$ cat config.mk
export PLATFORM = asap7
export DESIGN_NAME = alu_issue_stage_flat
export DESIGN_NICKNAME = d
export VERILOG_FILES = /design/src/rtl/alu_issue_stage_pkg.sv /design/src/rtl/alu_issue_stage_if.sv /design/src/rtl/alu_issue_stage_operand_forward.sv /design/src/rtl/alu_issue_stage.sv /design/src/flat_wrapper.sv
export SDC_FILE = /design/constraint.sdc
export NUM_CORES = 1
export LEC_CHECK = 0
export ABC_AREA = 0
export BUFFER_PORTS_ARGS = -buffer_cell BUFx2_ASAP7_75t_R
export CORE_ASPECT_RATIO = 0.8
export CORE_MARGIN = 2.5
export CORE_UTILIZATION = 45
export CORNER = BC
export DETAILED_ROUTE_END_ITERATION = 6
export HOLD_SLACK_MARGIN = 2.0
export PLACE_DENSITY = 0.81
export SYNTH_ARGS = -nofsm -noshare
export SYNTH_HDL_FRONTEND = slang
export SYNTH_SLANG_ARGS = --single-unit
$ cat constraint.sdc
# times in ps, capacitances in fF
create_clock -name clock -period 210 [get_ports clock]
set_input_delay 21 -clock clock [delete_from_list [all_inputs] [get_ports clock]]
set_output_delay 21 -clock clock [all_outputs]
set_load 2 [all_outputs]
$ cat src/rtl/alu_issue_stage_pkg.sv
// -----------------------------------------------------------------------------
// alu_issue_stage_pkg
//   Shared types for the ALU issue stage: the ALU opcode encoding and the
//   payload layouts of the execute (E) and writeback (W) slots.
// -----------------------------------------------------------------------------
package alu_issue_stage_pkg;

   localparam int unsigned ALU_DW  = 32;
   localparam int unsigned ALU_RAW = 5;

   typedef enum logic [3:0] {
      ALU_ADD  = 4'd0,
      ALU_SUB  = 4'd1,
      ALU_AND  = 4'd2,
      ALU_OR   = 4'd3,
      ALU_XOR  = 4'd4,
      ALU_SLL  = 4'd5,
      ALU_SRL  = 4'd6,
      ALU_SRA  = 4'd7,
      ALU_SLT  = 4'd8,
      ALU_SLTU = 4'd9
   } alu_op_t;

   typedef struct packed {
      alu_op_t              op;
      logic [ALU_DW-1:0]    a_value;
      logic [ALU_DW-1:0]    b_value;
      logic [ALU_RAW-1:0]   a_addr;
      logic [ALU_RAW-1:0]   b_addr;
      logic                 a_is_reg;
      logic                 b_is_reg;
      logic [ALU_RAW-1:0]   dest;
      logic                 we;
   } exec_slot_t;

   typedef struct packed {
      logic [ALU_DW-1:0]    result;
      logic                 zero;
      logic                 negative;
      logic [ALU_RAW-1:0]   dest;
      logic                 we;
   } wb_slot_t;

endpackage

$ cat src/rtl/alu_issue_stage_if.sv
// -----------------------------------------------------------------------------
// alu_issue_stage_if
//   Bundles the three buses of the issue stage:
//     in_*  : decoded op from decode (valid/ready)
//     alu_* / operand_* : combinational ALU request/response
//     wb_*  : writeback slot towards regfile/flags (valid/ready)
//   slave  : the issue stage itself
//   master : the surrounding pipeline (decode, ALU, regfile)
// -----------------------------------------------------------------------------
interface alu_issue_stage_if
   import alu_issue_stage_pkg::*;
#(
   parameter int unsigned DATA_WIDTH     = ALU_DW,
   parameter int unsigned REG_ADDR_WIDTH = ALU_RAW
) ();

   logic                      in_valid;
   logic                      in_ready;
   alu_op_t                   in_alu_op;
   logic [DATA_WIDTH-1:0]     in_a_value;
   logic [DATA_WIDTH-1:0]     in_b_value;
   logic [REG_ADDR_WIDTH-1:0] in_a_addr;
   logic [REG_ADDR_WIDTH-1:0] in_b_addr;
   logic                      in_a_is_reg;
   logic                      in_b_is_reg;
   logic [REG_ADDR_WIDTH-1:0] in_dest_addr;
   logic                      in_write_en;

   alu_op_t                   alu_op;
   logic [DATA_WIDTH-1:0]     operand_a;
   logic [DATA_WIDTH-1:0]     operand_b;
   logic [DATA_WIDTH-1:0]     alu_result;
   logic                      alu_zero;
   logic                      alu_negative;

   logic                      wb_valid;
   logic                      wb_ready;
   logic [REG_ADDR_WIDTH-1:0] wb_dest_addr;
   logic                      wb_write_en;
   logic [DATA_WIDTH-1:0]     wb_result;
   logic                      wb_zero;
   logic                      wb_negative;

   modport slave (
      input  in_valid, in_alu_op, in_a_value, in_b_value, in_a_addr, in_b_addr,
             in_a_is_reg, in_b_is_reg, in_dest_addr, in_write_en,
      output in_ready,
      output alu_op, operand_a, operand_b,
      input  alu_result, alu_zero, alu_negative,
      output wb_valid, wb_dest_addr, wb_write_en, wb_result, wb_zero, wb_negative,
      input  wb_ready
   );

   modport master (
      output in_valid, in_alu_op, in_a_value, in_b_value, in_a_addr, in_b_addr,
             in_a_is_reg, in_b_is_reg, in_dest_addr, in_write_en,
      input  in_ready,
      input  alu_op, operand_a, operand_b,
      output alu_result, alu_zero, alu_negative,
      input  wb_valid, wb_dest_addr, wb_write_en, wb_result, wb_zero, wb_negative,
      output wb_ready
   );

endinterface

$ cat src/rtl/alu_issue_stage_operand_forward.sv
// -----------------------------------------------------------------------------
// operand_forward
//   Per-operand hazard logic for the issue stage (one instance per operand).
//   Ports:
//     e_*_i        : operand fields held in E, plus E's dest/we and move/hold
//     w_*_i        : W slot state and whether it retires this cycle
//     in_*_i       : operand fields presented by decode
//     operand_o    : post-forwarding value driven to the ALU
//     capture_o    : value to store into E when decode's op is accepted
//     patch_o      : E must overwrite its stored value with w_result_i
// -----------------------------------------------------------------------------
module operand_forward
   import alu_issue_stage_pkg::*;
#(
   parameter int unsigned DATA_WIDTH     = ALU_DW,
   parameter int unsigned REG_ADDR_WIDTH = ALU_RAW
) (
   input  logic [DATA_WIDTH-1:0]     e_value_i,
   input  logic [REG_ADDR_WIDTH-1:0] e_addr_i,
   input  logic                      e_is_reg_i,
   input  logic                      e_hold_i,
   input  logic                      e_move_i,
   input  logic [REG_ADDR_WIDTH-1:0] e_dest_i,
   input  logic                      e_we_i,
   input  logic                      w_valid_i,
   input  logic                      w_we_i,
   input  logic [REG_ADDR_WIDTH-1:0] w_dest_i,
   input  logic [DATA_WIDTH-1:0]     w_result_i,
   input  logic                      retire_i,
   input  logic [DATA_WIDTH-1:0]     in_value_i,
   input  logic [REG_ADDR_WIDTH-1:0] in_addr_i,
   input  logic                      in_is_reg_i,
   output logic [DATA_WIDTH-1:0]     operand_o,
   output logic [DATA_WIDTH-1:0]     capture_o,
   output logic                      patch_o
);

   logic fwd_e;
   logic in_fwdable;
   logic pred_hit;
   logic ret_hit;

   // r0 and immediates are never forwarded
   assign fwd_e = e_is_reg_i & w_valid_i & w_we_i & (e_addr_i == w_dest_i)
                & (e_addr_i != '0);

   assign operand_o = fwd_e ? w_result_i : e_value_i;

   assign in_fwdable = in_is_reg_i & (in_addr_i != '0);
   assign pred_hit   = e_move_i & e_we_i & (e_dest_i == in_addr_i) & in_fwdable;
   assign ret_hit    = retire_i & w_we_i & (w_dest_i == in_addr_i) & in_fwdable;

   // The producer moving E->W is younger than the one leaving W, so it wins;
   // its value is picked up by the W forward next cycle, hence keep the raw
   // decode value here.
   always_comb begin
      capture_o = in_value_i;
      if (pred_hit) begin
         capture_o = in_value_i;
      end else if (ret_hit) begin
         capture_o = w_result_i;
      end
   end

   // Keeps a forwarded value alive if W drains while E stays put
   assign patch_o = e_hold_i & retire_i & fwd_e;

endmodule

$ cat src/rtl/alu_issue_stage.sv
// -----------------------------------------------------------------------------
// alu_issue_stage
//   Execute holding slot (E) and writeback slot (W) around a combinational ALU,
//   with RAW forwarding from W.
//   Ports:
//     clock   : rising-edge clock
//     n_reset : asynchronous active-low reset
//     flush   : synchronous discard of both slots
//     bus     : decode / ALU / writeback signals (alu_issue_stage_if.slave)
//   Latency: accepted at N -> ALU ports at N+1 -> wb_* at N+2; 1 op/cycle.
// -----------------------------------------------------------------------------
module alu_issue_stage
   import alu_issue_stage_pkg::*;
#(
   parameter int unsigned DATA_WIDTH     = ALU_DW,
   parameter int unsigned REG_ADDR_WIDTH = ALU_RAW
) (
   input  logic              clock,
   input  logic              n_reset,
   input  logic              flush,
   alu_issue_stage_if.slave  bus
);

   exec_slot_t e_q, e_d;
   wb_slot_t   w_q, w_d;
   logic       e_valid_q, e_valid_d;
   logic       w_valid_q, w_valid_d;

   logic w_free;
   logic e_move;
   logic e_hold;
   logic in_ready;
   logic accept;
   logic retire;

   logic [DATA_WIDTH-1:0] a_capture, b_capture;
   logic                  a_patch, b_patch;

   assign w_free   = !w_valid_q | bus.wb_ready;
   assign e_move   = e_valid_q & w_free;
   assign e_hold   = e_valid_q & !w_free;
   assign in_ready = !e_valid_q | w_free;
   assign accept   = bus.in_valid & in_ready;
   assign retire   = w_valid_q & bus.wb_ready;

   operand_forward #(
      .DATA_WIDTH     (DATA_WIDTH),
      .REG_ADDR_WIDTH (REG_ADDR_WIDTH)
   ) u_fwd_a (
      .e_value_i   (e_q.a_value),
      .e_addr_i    (e_q.a_addr),
      .e_is_reg_i  (e_q.a_is_reg),
      .e_hold_i    (e_hold),
      .e_move_i    (e_move),
      .e_dest_i    (e_q.dest),
      .e_we_i      (e_q.we),
      .w_valid_i   (w_valid_q),
      .w_we_i      (w_q.we),
      .w_dest_i    (w_q.dest),
      .w_result_i  (w_q.result),
      .retire_i    (retire),
      .in_value_i  (bus.in_a_value),
      .in_addr_i   (bus.in_a_addr),
      .in_is_reg_i (bus.in_a_is_reg),
      .operand_o   (bus.operand_a),
      .capture_o   (a_capture),
      .patch_o     (a_patch)
   );

   operand_forward #(
      .DATA_WIDTH     (DATA_WIDTH),
      .REG_ADDR_WIDTH (REG_ADDR_WIDTH)
   ) u_fwd_b (
      .e_value_i   (e_q.b_value),
      .e_addr_i    (e_q.b_addr),
      .e_is_reg_i  (e_q.b_is_reg),
      .e_hold_i    (e_hold),
      .e_move_i    (e_move),
      .e_dest_i    (e_q.dest),
      .e_we_i      (e_q.we),
      .w_valid_i   (w_valid_q),
      .w_we_i      (w_q.we),
      .w_dest_i    (w_q.dest),
      .w_result_i  (w_q.result),
      .retire_i    (retire),
      .in_value_i  (bus.in_b_value),
      .in_addr_i   (bus.in_b_addr),
      .in_is_reg_i (bus.in_b_is_reg),
      .operand_o   (bus.operand_b),
      .capture_o   (b_capture),
      .patch_o     (b_patch)
   );

   // E slot: flush discards any handshake; payloads only change on a real load
   always_comb begin
      e_valid_d = e_valid_q;
      e_d       = e_q;
      if (flush) begin
         e_valid_d = 1'b0;
      end else if (accept) begin
         e_valid_d  = 1'b1;
         e_d.op       = bus.in_alu_op;
         e_d.a_value  = a_capture;
         e_d.b_value  = b_capture;
         e_d.a_addr   = bus.in_a_addr;
         e_d.b_addr   = bus.in_b_addr;
         e_d.a_is_reg = bus.in_a_is_reg;
         e_d.b_is_reg = bus.in_b_is_reg;
         e_d.dest     = bus.in_dest_addr;
         e_d.we       = bus.in_write_en;
      end else begin
         if (e_move) begin
            e_valid_d = 1'b0;
         end
         if (a_patch) begin
            e_d.a_value = w_q.result;
         end
         if (b_patch) begin
            e_d.b_value = w_q.result;
         end
      end
   end

   // W slot: refill from E takes priority over retire (same-cycle retire+refill)
   always_comb begin
      w_valid_d = w_valid_q;
      w_d       = w_q;
      if (flush) begin
         w_valid_d = 1'b0;
      end else if (e_move) begin
         w_valid_d    = 1'b1;
         w_d.result   = bus.alu_result;
         w_d.zero     = bus.alu_zero;
         w_d.negative = bus.alu_negative;
         w_d.dest     = e_q.dest;
         w_d.we       = e_q.we;
      end else if (retire) begin
         w_valid_d = 1'b0;
      end
   end

   always_ff @(posedge clock or negedge n_reset) begin
      if (!n_reset) begin
         e_valid_q <= 1'b0;
         w_valid_q <= 1'b0;
         e_q       <= '0;
         w_q       <= '0;
      end else begin
         e_valid_q <= e_valid_d;
         w_valid_q <= w_valid_d;
         e_q       <= e_d;
         w_q       <= w_d;
      end
   end

   assign bus.in_ready     = in_ready;
   assign bus.alu_op       = e_q.op;
   assign bus.wb_valid     = w_valid_q;
   assign bus.wb_dest_addr = w_q.dest;
   assign bus.wb_write_en  = w_q.we;
   assign bus.wb_result    = w_q.result;
   assign bus.wb_zero      = w_q.zero;
   assign bus.wb_negative  = w_q.negative;

endmodule

$ cat src/flat_wrapper.sv
// flat-port wrapper written by rule: the top's interface ports become plain ports
module alu_issue_stage_flat import alu_issue_stage_pkg::*;
#(
   parameter int unsigned DATA_WIDTH     = ALU_DW,
   parameter int unsigned REG_ADDR_WIDTH = ALU_RAW
)
  (clock, n_reset, flush, bus_in_valid, bus_in_alu_op, bus_in_a_value, bus_in_b_value, bus_in_a_addr, bus_in_b_addr, bus_in_a_is_reg, bus_in_b_is_reg, bus_in_dest_addr, bus_in_write_en, bus_in_ready, bus_alu_op, bus_operand_a, bus_operand_b, bus_alu_result, bus_alu_zero, bus_alu_negative, bus_wb_valid, bus_wb_dest_addr, bus_wb_write_en, bus_wb_result, bus_wb_zero, bus_wb_negative, bus_wb_ready);
  alu_issue_stage_if #(.DATA_WIDTH(DATA_WIDTH), .REG_ADDR_WIDTH(REG_ADDR_WIDTH)) bus_i ();
  input  logic clock;
  input  logic n_reset;
  input  logic flush;
  input wire logic [$bits(bus_i.in_valid)-1:0] bus_in_valid;
  input wire logic [$bits(bus_i.in_alu_op)-1:0] bus_in_alu_op;
  input wire logic [$bits(bus_i.in_a_value)-1:0] bus_in_a_value;
  input wire logic [$bits(bus_i.in_b_value)-1:0] bus_in_b_value;
  input wire logic [$bits(bus_i.in_a_addr)-1:0] bus_in_a_addr;
  input wire logic [$bits(bus_i.in_b_addr)-1:0] bus_in_b_addr;
  input wire logic [$bits(bus_i.in_a_is_reg)-1:0] bus_in_a_is_reg;
  input wire logic [$bits(bus_i.in_b_is_reg)-1:0] bus_in_b_is_reg;
  input wire logic [$bits(bus_i.in_dest_addr)-1:0] bus_in_dest_addr;
  input wire logic [$bits(bus_i.in_write_en)-1:0] bus_in_write_en;
  output wire logic [$bits(bus_i.in_ready)-1:0] bus_in_ready;
  output wire logic [$bits(bus_i.alu_op)-1:0] bus_alu_op;
  output wire logic [$bits(bus_i.operand_a)-1:0] bus_operand_a;
  output wire logic [$bits(bus_i.operand_b)-1:0] bus_operand_b;
  input wire logic [$bits(bus_i.alu_result)-1:0] bus_alu_result;
  input wire logic [$bits(bus_i.alu_zero)-1:0] bus_alu_zero;
  input wire logic [$bits(bus_i.alu_negative)-1:0] bus_alu_negative;
  output wire logic [$bits(bus_i.wb_valid)-1:0] bus_wb_valid;
  output wire logic [$bits(bus_i.wb_dest_addr)-1:0] bus_wb_dest_addr;
  output wire logic [$bits(bus_i.wb_write_en)-1:0] bus_wb_write_en;
  output wire logic [$bits(bus_i.wb_result)-1:0] bus_wb_result;
  output wire logic [$bits(bus_i.wb_zero)-1:0] bus_wb_zero;
  output wire logic [$bits(bus_i.wb_negative)-1:0] bus_wb_negative;
  input wire logic [$bits(bus_i.wb_ready)-1:0] bus_wb_ready;
  assign bus_i.in_valid = bus_in_valid;
  assign bus_i.in_alu_op = bus_in_alu_op;
  assign bus_i.in_a_value = bus_in_a_value;
  assign bus_i.in_b_value = bus_in_b_value;
  assign bus_i.in_a_addr = bus_in_a_addr;
  assign bus_i.in_b_addr = bus_in_b_addr;
  assign bus_i.in_a_is_reg = bus_in_a_is_reg;
  assign bus_i.in_b_is_reg = bus_in_b_is_reg;
  assign bus_i.in_dest_addr = bus_in_dest_addr;
  assign bus_i.in_write_en = bus_in_write_en;
  assign bus_in_ready = bus_i.in_ready;
  assign bus_alu_op = bus_i.alu_op;
  assign bus_operand_a = bus_i.operand_a;
  assign bus_operand_b = bus_i.operand_b;
  assign bus_i.alu_result = bus_alu_result;
  assign bus_i.alu_zero = bus_alu_zero;
  assign bus_i.alu_negative = bus_alu_negative;
  assign bus_wb_valid = bus_i.wb_valid;
  assign bus_wb_dest_addr = bus_i.wb_dest_addr;
  assign bus_wb_write_en = bus_i.wb_write_en;
  assign bus_wb_result = bus_i.wb_result;
  assign bus_wb_zero = bus_i.wb_zero;
  assign bus_wb_negative = bus_i.wb_negative;
  assign bus_i.wb_ready = bus_wb_ready;
  alu_issue_stage #(.DATA_WIDTH(DATA_WIDTH), .REG_ADDR_WIDTH(REG_ADDR_WIDTH)) u_core (.clock(clock), .n_reset(n_reset), .flush(flush), .bus(bus_i));
endmodule
Word-level counts from Yosys, hierarchy flattened
Cells that the tools add are included.

Register bits: 128. Bits in latches: 0. Memory bits (writable): 0. ROM bits: 0. Logic and storage cells: 82. Memories: 0.

$add $sub $neg: 0. $mul: 0. Div/mod/pow operators: 0. Magnitude comparators: 0. Equal/unequal tests: 6. Shifts and indexed selects: 0. Mux-type cells: 15. Bitwise gates (word level): 30. Reductions and logical operators: 15.

Operators with widths (number): $mux 32 (8); $mux 64 (1); $eq 5x5->1 (6); $and 1x1->1 (27); $reduce_bool 5->1 (4); $reduce_and 2->1 (4); $mux 1 (6); $reduce_bool 3->1 (2); $reduce_bool 2->1 (2); $logic_not 1->1 (3); $or 1x1->1 (2); $not 1->1 (1).

Longest topological paths before layout
Gate-level depths: netlist (run 1).

Depth after elaboration: 8. Mapped depth: 8.

Hierarchy
From an unflattened synthesis (run 1), not the netlist that was laid out.

Cell total of the unflattened synthesis: 1088. Area, all modules: 134.209 µm².

By module, submodules not included: alu_issue_stage (instances 1, cells each 720, area each 98.517 µm²); operand_forward (instances 2, cells each 184, area each 17.846 µm²).

Worst setup path after synthesis (run 1)
No wires, ideal clock.

Path type: flip-flop to flip-flop. Start: register u_core.e_q[1] (netlist bit). End: register u_core.e_q[61] (netlist bit). Arrival time: 186.0 ps. Data required time: 194.5 ps. Path slack: 8.4 ps. Cell stages (with the launch flop): 8. Buffers on the path: 2. Cells stage by stage: DFFASRHQNx1 XOR2x1 AND4x1 AND4x1 BUFx6f BUFx2 OAI21x1 AOI22x1.

Cells in the longest elaborated chain, start to end: 5.

RTL lines: start: declaration (line alu_issue_stage.sv:24) `exec_slot_t e_q, e_d;`; start signal: assignment (line alu_issue_stage.sv:146) `e_q <= '0;`; start signal: assignment (line alu_issue_stage.sv:151) `e_q <= e_d;`; $eq 5x5->1 (line alu_issue_stage_operand_forward.sv:50) `assign pred_hit = e_move_i & e_we_i & (e_dest_i == in_addr_i) & in_fwdable;`; $and 1x1->1 (2 in a row) (line alu_issue_stage_operand_forward.sv:50); $mux 32 (line alu_issue_stage_operand_forward.sv:58) `if (pred_hit) begin`; $mux 64 (line alu_issue_stage.sv:100) `end else if (accept) begin`.

No other way between the ends. A chain may end at the register's enable or synchronous reset.

Worst setup path after layout (run 1)
Start: register u_core.w_q (netlist bit u_core.bus.wb_dest_addr[1]). End: output port bus_operand_a[20].

Cells in the longest elaborated chain, start to end: 4.

RTL lines: start: declaration (line alu_issue_stage.sv:25) `wb_slot_t w_q, w_d;`; start signal: assignment (line alu_issue_stage.sv:152) `w_q <= w_d;`; $eq 5x5->1 (line alu_issue_stage_operand_forward.sv:44) `assign fwd_e = e_is_reg_i & w_valid_i & w_we_i & (e_addr_i == w_dest_i)`; $and 1x1->1 (line alu_issue_stage_operand_forward.sv:44); $and 1x1->1 (line alu_issue_stage_operand_forward.sv:45) `& (e_addr_i != '0);`; $mux 32 (line alu_issue_stage_operand_forward.sv:47) `assign operand_o = fwd_e ? w_result_i : e_value_i;`; end: declaration (line flat_wrapper.sv:24) `output wire logic [$bits(bus_i.operand_a)-1:0] bus_operand_a;`.

No other way between the ends.

==> metrics.md, run 1 <==
| Metric | Value |
|---|---|
| Starting Density | 46.68% |
| CTS Buffer Depth | 2 |
| First-pass GRT wire length | 5991 um |
| Ys Warns | 1 |
| Critical-path maximum fanout | 22 |
| Unique masters post-synth | 37 |
| Max-slew headroom | 65.51% |
| Setup violators final | 149 |
| Syn avg cell area | 0.1480 sq um |
| Ratio of cells with drive above 1 in the final layout | 55.94% |
| Drt drc | 0 |
| Slew Viols, Final | 0 |
| Fin crit period | 282.2 ps |
| Pre-CTS WS | -4.372 ps |
| Syn-to-layout area delta | 51.97% |
| Setup TNS | -6332 ps |
| Post-route ant nets | 0 |
| Clock root buffer | BUFx4 |
| Cell area after layout | 179.7 sq um |
| RSZ-0062 raised after global routing | yes |
| Sequential element share of the synthesized area | 41.05% |
| # diodes | 0 |
| Initial DRT Pass Iterations | 4 |
| # clock sinks | 128 |
| Final Instance Count excl. Fillers | 1627 |
| Fillers | 1031 |
| Area post-placement | 145.1 sq um |
| RD Place Congestion | 0.5749 |
| Hold WC Path Type | in -> reg |
| Clk_skew | 3.581 ps |
| Peak supply drop | 0.006897 V |
| Die Span X | 23.12 um |
| F_max | 3.543 GHz |
| Grt total ovfl | 0 |
| Final HPWL DP | 2798 um |
| Pin count of the biggest net entering global routing | 47 |
| Status | finished, violations left |
| Post-Syn Area | 118.2 sq um |
| PD cells | 18740 nW/um^2 |
| Max H-tree Level | 4 |
| Dpl cells | 1263 |
| Fin crit share | 134.4% |
| Number of global-route vias before repair | 10.33k |
| CP required | 189 ps |
| Drt via density | 7.112 |
| Mapped Cells | 799 |
| Startpoint type of the worst setup path | register |
| Core area | 253.2 sq um |
| Average wire per standard cell | 2.604 um |
| Vias post-DR | 11.57k |
| Port Buf Inserts | 234 |
| Ports | 235 |
| CTS Buf Count | 17 |
| Final #Nets | 1635 |
| Die Y | 19.50 um |
| CTS tree | done |
| Final WL | 4237 um |
| Violated checks | setup timing |
| Crit Path Category | reg -> out |
| Worst skew pair latency | 63 ps |
| First DRT Iteration DRCs | 282 |
| Static leakage | 102.8 nW |
| Final worst slack | -72.23 ps |
| CP Data Arrival Time | 261 ps |
| Tightest Pin Transition | 110.4 ps |
| Row count | 52 |
| Total GRT Usage | 10.57% |
| Final Hold Fails | 0 |
| Max_cap viols | 0 |
| CP endpoint kind | output port |
| DIE AREA | 450.8 sq um |
| Reg clk slew, reported paths | 11 ps |
| Number of synthesized register bits | 128 |
-- sequential cells by signal (all words and copies together) (netlist names) --
| register | flops |
|---|---|
| u_core.bus.wb_zero | 1 |
| u_core.e_q | 82 |
| u_core.e_valid_q | 1 |
| u_core.bus.wb_valid | 1 |
| u_core.bus.wb_result | 32 |
| u_core.bus.alu_op | 4 |
| u_core.bus.wb_dest_addr | 5 |
| u_core.bus.wb_negative | 1 |
| u_core.bus.wb_write_en | 1 |
-- kinds of logic after synthesis --
logic type,after synthesis,share of synthesized area (%)
XOR/XNOR,25,3.515
AND/OR/NAND/NOR,156,12.12
buffers and inverters,159,9.225
AO/OA/AOI/OAI,330,34.05
other,1,0.03700
flip-flops,128,41.05
-- power by group --
group / switching, W / internal (W) / leakage [nW]
Sequential: 0.000151 / 0.000961 / 15.2
Clock: 0.000423 / 0.000586 / 4.67
Combinational: 0.000568 / 0.000679 / 82.9
Total: 0.00114 / 0.00223 / 103
-- final cells by class --
type	instances	area [sq um]	share of cell area, %
Timing Repair Buffer	641	54.35	30.25
Tap cell	104	3.033	1.688
Inverter	83	3.660	2.037
Tie cell	128	5.599	3.116
Clock inverter	11	0.9477	0.5275
Clock buffer	21	4.184	2.329
Sequential cell	128	48.52	27.01
Multi-Input combinational cell	511	59.36	33.04
-- cells in the final DEF, fill, tap and decap left out, drive strengths merged, types with 2 or more instances in the layout --
cell type	synthesis	final
AND2	40	40
AND3	35	35
AND4	6	6
AND5	3	3
AO21	88	88
AO211	2	2
AO221	32	32
AOI21	37	37
AOI22	32	32
BUF	76	662
DFFASRHQN	128	128
INV	83	94
NAND2	11	11
NAND3	2	2
NOR2	50	50
OA21	73	73
OA31	32	32
OAI21	34	34
OR2	3	3
OR3	4	4
TIEHI	1	128
XNOR2	15	15
XOR2	10	10
-- what timing repair did --
action                                 in CTS  in global routing
setup endpoints to repair                 125                159
gates resized for setup                    83                 52
hold buffers                              264                 31
gates cloned                                8                  4
pin swaps                                   1                 12
setup buffers                              13                 16
endpoints found under the hold margin     153                 31
-- layer usage --
metal  global-route usage (%)  vias to the layer above  wire [um]
M6                          0                        2          0
M2                      23.12                     6208       1341
M7                          0                        -          2
M4                      4.780                      166        690
M1                          -                     4056          -
M3                      20.32                     1137       1986
M5                      3.632                        2        215
-- cell usage after synthesis --
| library cell | n | area share (%) |
|---|---|---|
| OR2x4 | 1 | 0.099 |
| OA31x2 | 32 | 5.9 |
| OR3x1 | 2 | 0.15 |
| INVx2 | 1 | 0.049 |
| OA21x2 | 73 | 6.3 |
| NOR2x1 | 50 | 3.7 |
| DFFASRHQNx1 | 128 | 41 |
| AO221x2 | 2 | 0.27 |
| OR2x6 | 1 | 0.15 |
| OAI21x1 | 34 | 3.4 |
| AND2x2 | 40 | 3.0 |
| AOI22x1 | 32 | 3.9 |
| XOR2x2 | 8 | 1.1 |
| AND3x1 | 35 | 2.6 |
| XNOR2x2 | 7 | 0.95 |
| AO211x2 | 2 | 0.39 |
| OR5x1 | 1 | 0.099 |
| INVx1 | 82 | 3.0 |
| OR2x2 | 1 | 0.074 |
| BUFx4f | 3 | 0.30 |
| AO21x1 | 88 | 6.5 |
| AO221x1 | 30 | 3.7 |
| XOR2x1 | 2 | 0.30 |
| BUFx3 | 10 | 0.74 |
| NAND3x1 | 2 | 0.27 |
| AND4x1 | 6 | 0.52 |
| BUFx6f | 12 | 1.5 |
| OR3x2 | 2 | 0.17 |
| XNOR2x1 | 8 | 1.2 |
| TIEHIx1 | 1 | 0.037 |
| BUFx12f | 3 | 0.67 |
| AOI21x1 | 37 | 3.7 |
| AND5x2 | 1 | 0.25 |
| BUFx2 | 48 | 3.0 |
| AND5x1 | 2 | 0.20 |
| OR4x1 | 1 | 0.086 |
| NAND2x1 | 11 | 0.81 |
-- final timing paths --
check,cells after the start,slack (ps),endpoint,start
max,7,-72,bus_operand_a[20],u_core.bus.wb_dest_addr[1]$_DFFE_PN0P_
max reg2reg,10,-37,u_core.e_q[36]$_DFFE_PN0P_,u_core.bus.wb_dest_addr[3]$_DFFE_PN0P_
min,4,4,u_core.e_q[15]$_DFFE_PN0P_,bus_in_a_addr[2]
min reg2reg,1,40,u_core.e_q[53]$_DFFE_PN0P_,u_core.e_q[53]$_DFFE_PN0P_
min in group asynchronous,5,12,u_core.e_q[11]$_DFFE_PN0P_,n_reset
max in group asynchronous,5,153,u_core.e_q[39]$_DFFE_PN0P_,n_reset
-- worst max-delay path: stages (launching register included) --
cell,delay [ps]
DFFASRHQNx1,45
BUFx3,20
XNOR2x2,21
AND5x2,37
BUFx12f,18
AND3x4,24
AOI21x1,8
BUFx3,17
-- stage by stage --
stage                     util [%]  hold slack (ps)  total power [W]
after floorplan                  -            4.097         0.001777
after global routing         70.95            2.299         0.003453
final                        70.95            4.446         0.003368
after global placement       57.31            29.91         0.002121
after CTS                    68.85           -7.605         0.003290
after detailed placement     57.31            30.20         0.002131
No activity file was read; power rests on OpenSTA's default activity.
==> inputs of run 2 (changes only) <==
--- a/config.mk
+++ b/config.mk
@@ -7,7 +7,7 @@
 export LEC_CHECK = 0
 export ABC_AREA = 0
 export BUFFER_PORTS_ARGS = -buffer_cell BUFx2_ASAP7_75t_R
-export CORE_ASPECT_RATIO = 0.8
+export CORE_ASPECT_RATIO = 0.5
 export CORE_MARGIN = 2.5
 export CORE_UTILIZATION = 45
 export CORNER = BC
==> run 2 against run 1 <==
Against the previous run: the run still ends with setup timing unresolved; setup slack gained 4.9 ps; fmax grew 1.8%; flip-flop and latch count is the same; sequential power is essentially flat; utilization shrank 0.18 points; die area grew 2.0%.
==> metrics.md, run 2 (synthesis results as in run 1) <==
| Metric | Value |
|---|---|
| Internal Pwr Total | 0.002625 W |
| Clk_skew | 8.835 ps |
| RD Place Congestion | 0.5936 |
| DIE AREA | 459.6 sq um |
| First DRT Iteration DRCs | 390 |
| First-pass GRT wire length | 6449 um |
| Status | finished, violations left |
| # diodes | 0 |
| Violated checks | setup timing |
| Comb pwr share | 32.6% |
| Post-route ant nets | 0 |
| Initial DRT Pass Iterations | 4 |
| F_max | 3.605 GHz |
| RSZ-0062 raised after global routing | yes |
| Number of global-route vias before repair | 10.98k |
| Crit Path Category | reg -> out |
| Highest-count cells in the layout ignoring fill and taps | BUFx2 (439), DFFASRHQNx1 (128), TIEHIx1 (128), AO21x1 (88), INVx1 (82) |
| Max H-tree Level | 4 |
| Grt total ovfl | 0 |
| Area post-placement | 143.1 sq um |
| Wire length on M2 | 1151 um |
| Tightest Pin Transition | 148.5 ps |
| Reg power frac | 29.2% |
| Dpl cells | 1226 |
| Sw power | 0.001202 W |
| Switching share of power | 31.40% |
| Drt via density | 7.705 |
| Clock power frac | 38.1% |
| Cell area after layout | 178.9 sq um |
| CTS Buf Count | 17 |
| Ratio of cells with drive above 1 in the final layout | 54.68% |
| M3 WL post-DR | 2397 um |
| Slowest cell on the critical path | DFFASRHQNx1 |
| Final #Nets | 1597 |
| Port Buf Inserts | 234 |
| Final Instance Count excl. Fillers | 1567 |
| Starting Density | 46.75% |
| PD cells | 21390 nW/um^2 |
| CP endpoint kind | output port |
| Row count | 41 |
| Vias post-DR | 12.07k |
| Peak supply drop | 0.01169 V |
| Fin crit period | 277.4 ps |
| M4 wirelength from detailed routing | 646 um |
| Total GRT Usage | 11.36% |
| Static leakage | 105.5 nW |
| Critical-path maximum fanout | 11 |
| Commonest non-fill, non-tap cell in the layout | BUFx2 |
| Number of flip-flops in the largest register | 82 |
| Worst skew pair latency | 62 ps |
| Fin crit share | 132.1% |
| Average wire per standard cell | 2.951 um |
| Setup violators final | 128 |
| Final worst slack | -67.36 ps |
| Worst path cell trace | BUFx3, XNOR2x2, AND5x2, BUFx6f, AND3x1, AOI21x1, BUFx3 |
| Hold path depth | 4 |
| Clock root buffer | BUFx8 |
| Worst r2r path cells | 11 |
| Core area | 252.9 sq um |
| Final HPWL DP | 2842 um |
| Syn-to-layout area delta | 51.37% |
| CP Data Arrival Time | 256 ps |
| Die Span X | 27.92 um |
| Hold WC Path Type | in -> reg |
| Most frequent CP cell | BUFx3 |
| Final Hold Fails | 0 |
| CTS Buffer Depth | 2 |
| CTS tree | done |
| Final WL | 4625 um |
| Die Y | 16.46 um |
| Startpoint type of the worst setup path | register |
| Pin count of the biggest net entering global routing | 42 |
| CP required | 189 ps |
| Max-slew headroom | 53.60% |
| Slew Viols, Final | 0 |
| Drt drc | 0 |
| # clock sinks | 128 |
| Reg clk slew, reported paths | 10 ps |
| Top reg by flops | u_core.e_q |
| Max_cap viols | 0 |
| Crit path largest cell delay | 42 ps |
| Ports | 235 |
-- run 2: final timing paths --
check                                                  startpoint                                    to  slack [ps]
setup / recovery           u_core.bus.wb_dest_addr[2]$_DFFE_PN0P_                     bus_operand_a[29]         -67
hold / removal                                 bus_in_b_value[12]            u_core.e_q[30]$_DFFE_PN0P_           3
setup reg to reg           u_core.bus.wb_dest_addr[2]$_DFFE_PN0P_            u_core.e_q[69]$_DFFE_PN0P_         -41
hold reg to reg                        u_core.e_q[62]$_DFFE_PN0P_            u_core.e_q[62]$_DFFE_PN0P_          40
max in group asynchronous                                 n_reset            u_core.e_q[33]$_DFFE_PN0P_         130
min in group asynchronous                                 n_reset  u_core.bus.wb_result[29]$_DFFE_PN0P_          11
-- run 2: area by class of cell --
class / count / area, sq um
fillers: 956 / 73.92
multi-input cells: 511 / 59.08
repair buffers: 603 / 51.99
flip-flops and latches: 128 / 48.52
clock buffers: 27 / 7.305
tie cells: 128 / 5.599
inverters: 83 / 3.645
well taps: 82 / 2.391
clock inverters: 5 / 0.4082
-- run 2: repair_timing --
action / 4_1_cts / 5_1_grt
setup endpoints to repair: 124 / 128
gates cloned: 12 / 3
pin swaps: 18 / 24
hold buffers: 259 / 10
setup buffers: 22 / 7
hold endpoints to repair: 163 / 11
gates resized for setup: 100 / 61
-- run 2: through the flow --
step           utilization, %  worst slack, ps  total power [W]  TNS, ps  hold WS [ps]
2_1_floorplan               -            8.433         0.001777        0         4.097
6_report                70.77           -67.36         0.003827    -6111         3.331
3_5_place_dp            56.60           -7.678         0.002121   -186.2         30.23
5_1_grt                 70.77           -74.12         0.003899    -6717         2.011
3_3_place_gp            56.60           -7.280         0.002110   -91.92         29.73
4_1_cts                 69.41           -61.60         0.003743    -5335         2.095
-- run 2: critical path, delay by kind of cell, from the launching register on --
kind	cells	cell delay [ps]
compound gates	1	11
simple gates	2	63
buf+inv	3	55
flops	1	42
xor+xnor	1	21
-- run 2: power by group through the flow --
stage / Combinational, W / Sequential (W) / Clock, W
after CTS: 0.00118 / 0.00111 / 0.00146
after detailed placement: 0.000997 / 0.00112 / 0
after floorplan: 0.000675 / 0.00110 / 0
after global placement: 0.000988 / 0.00112 / 0
final: 0.00125 / 0.00112 / 0.00146
after global routing: 0.00128 / 0.00112 / 0.00149
-- run 2: per-layer routing --
layer	global-route usage (%)	vias to the layer above	part of all wire, %
M7	0	-	0
M6	0	0	0
M5	5.925	2	9.3
M1	-	3981	-
M3	25.76	1443	52
M4	3.043	341	14
M2	20.48	6306	25
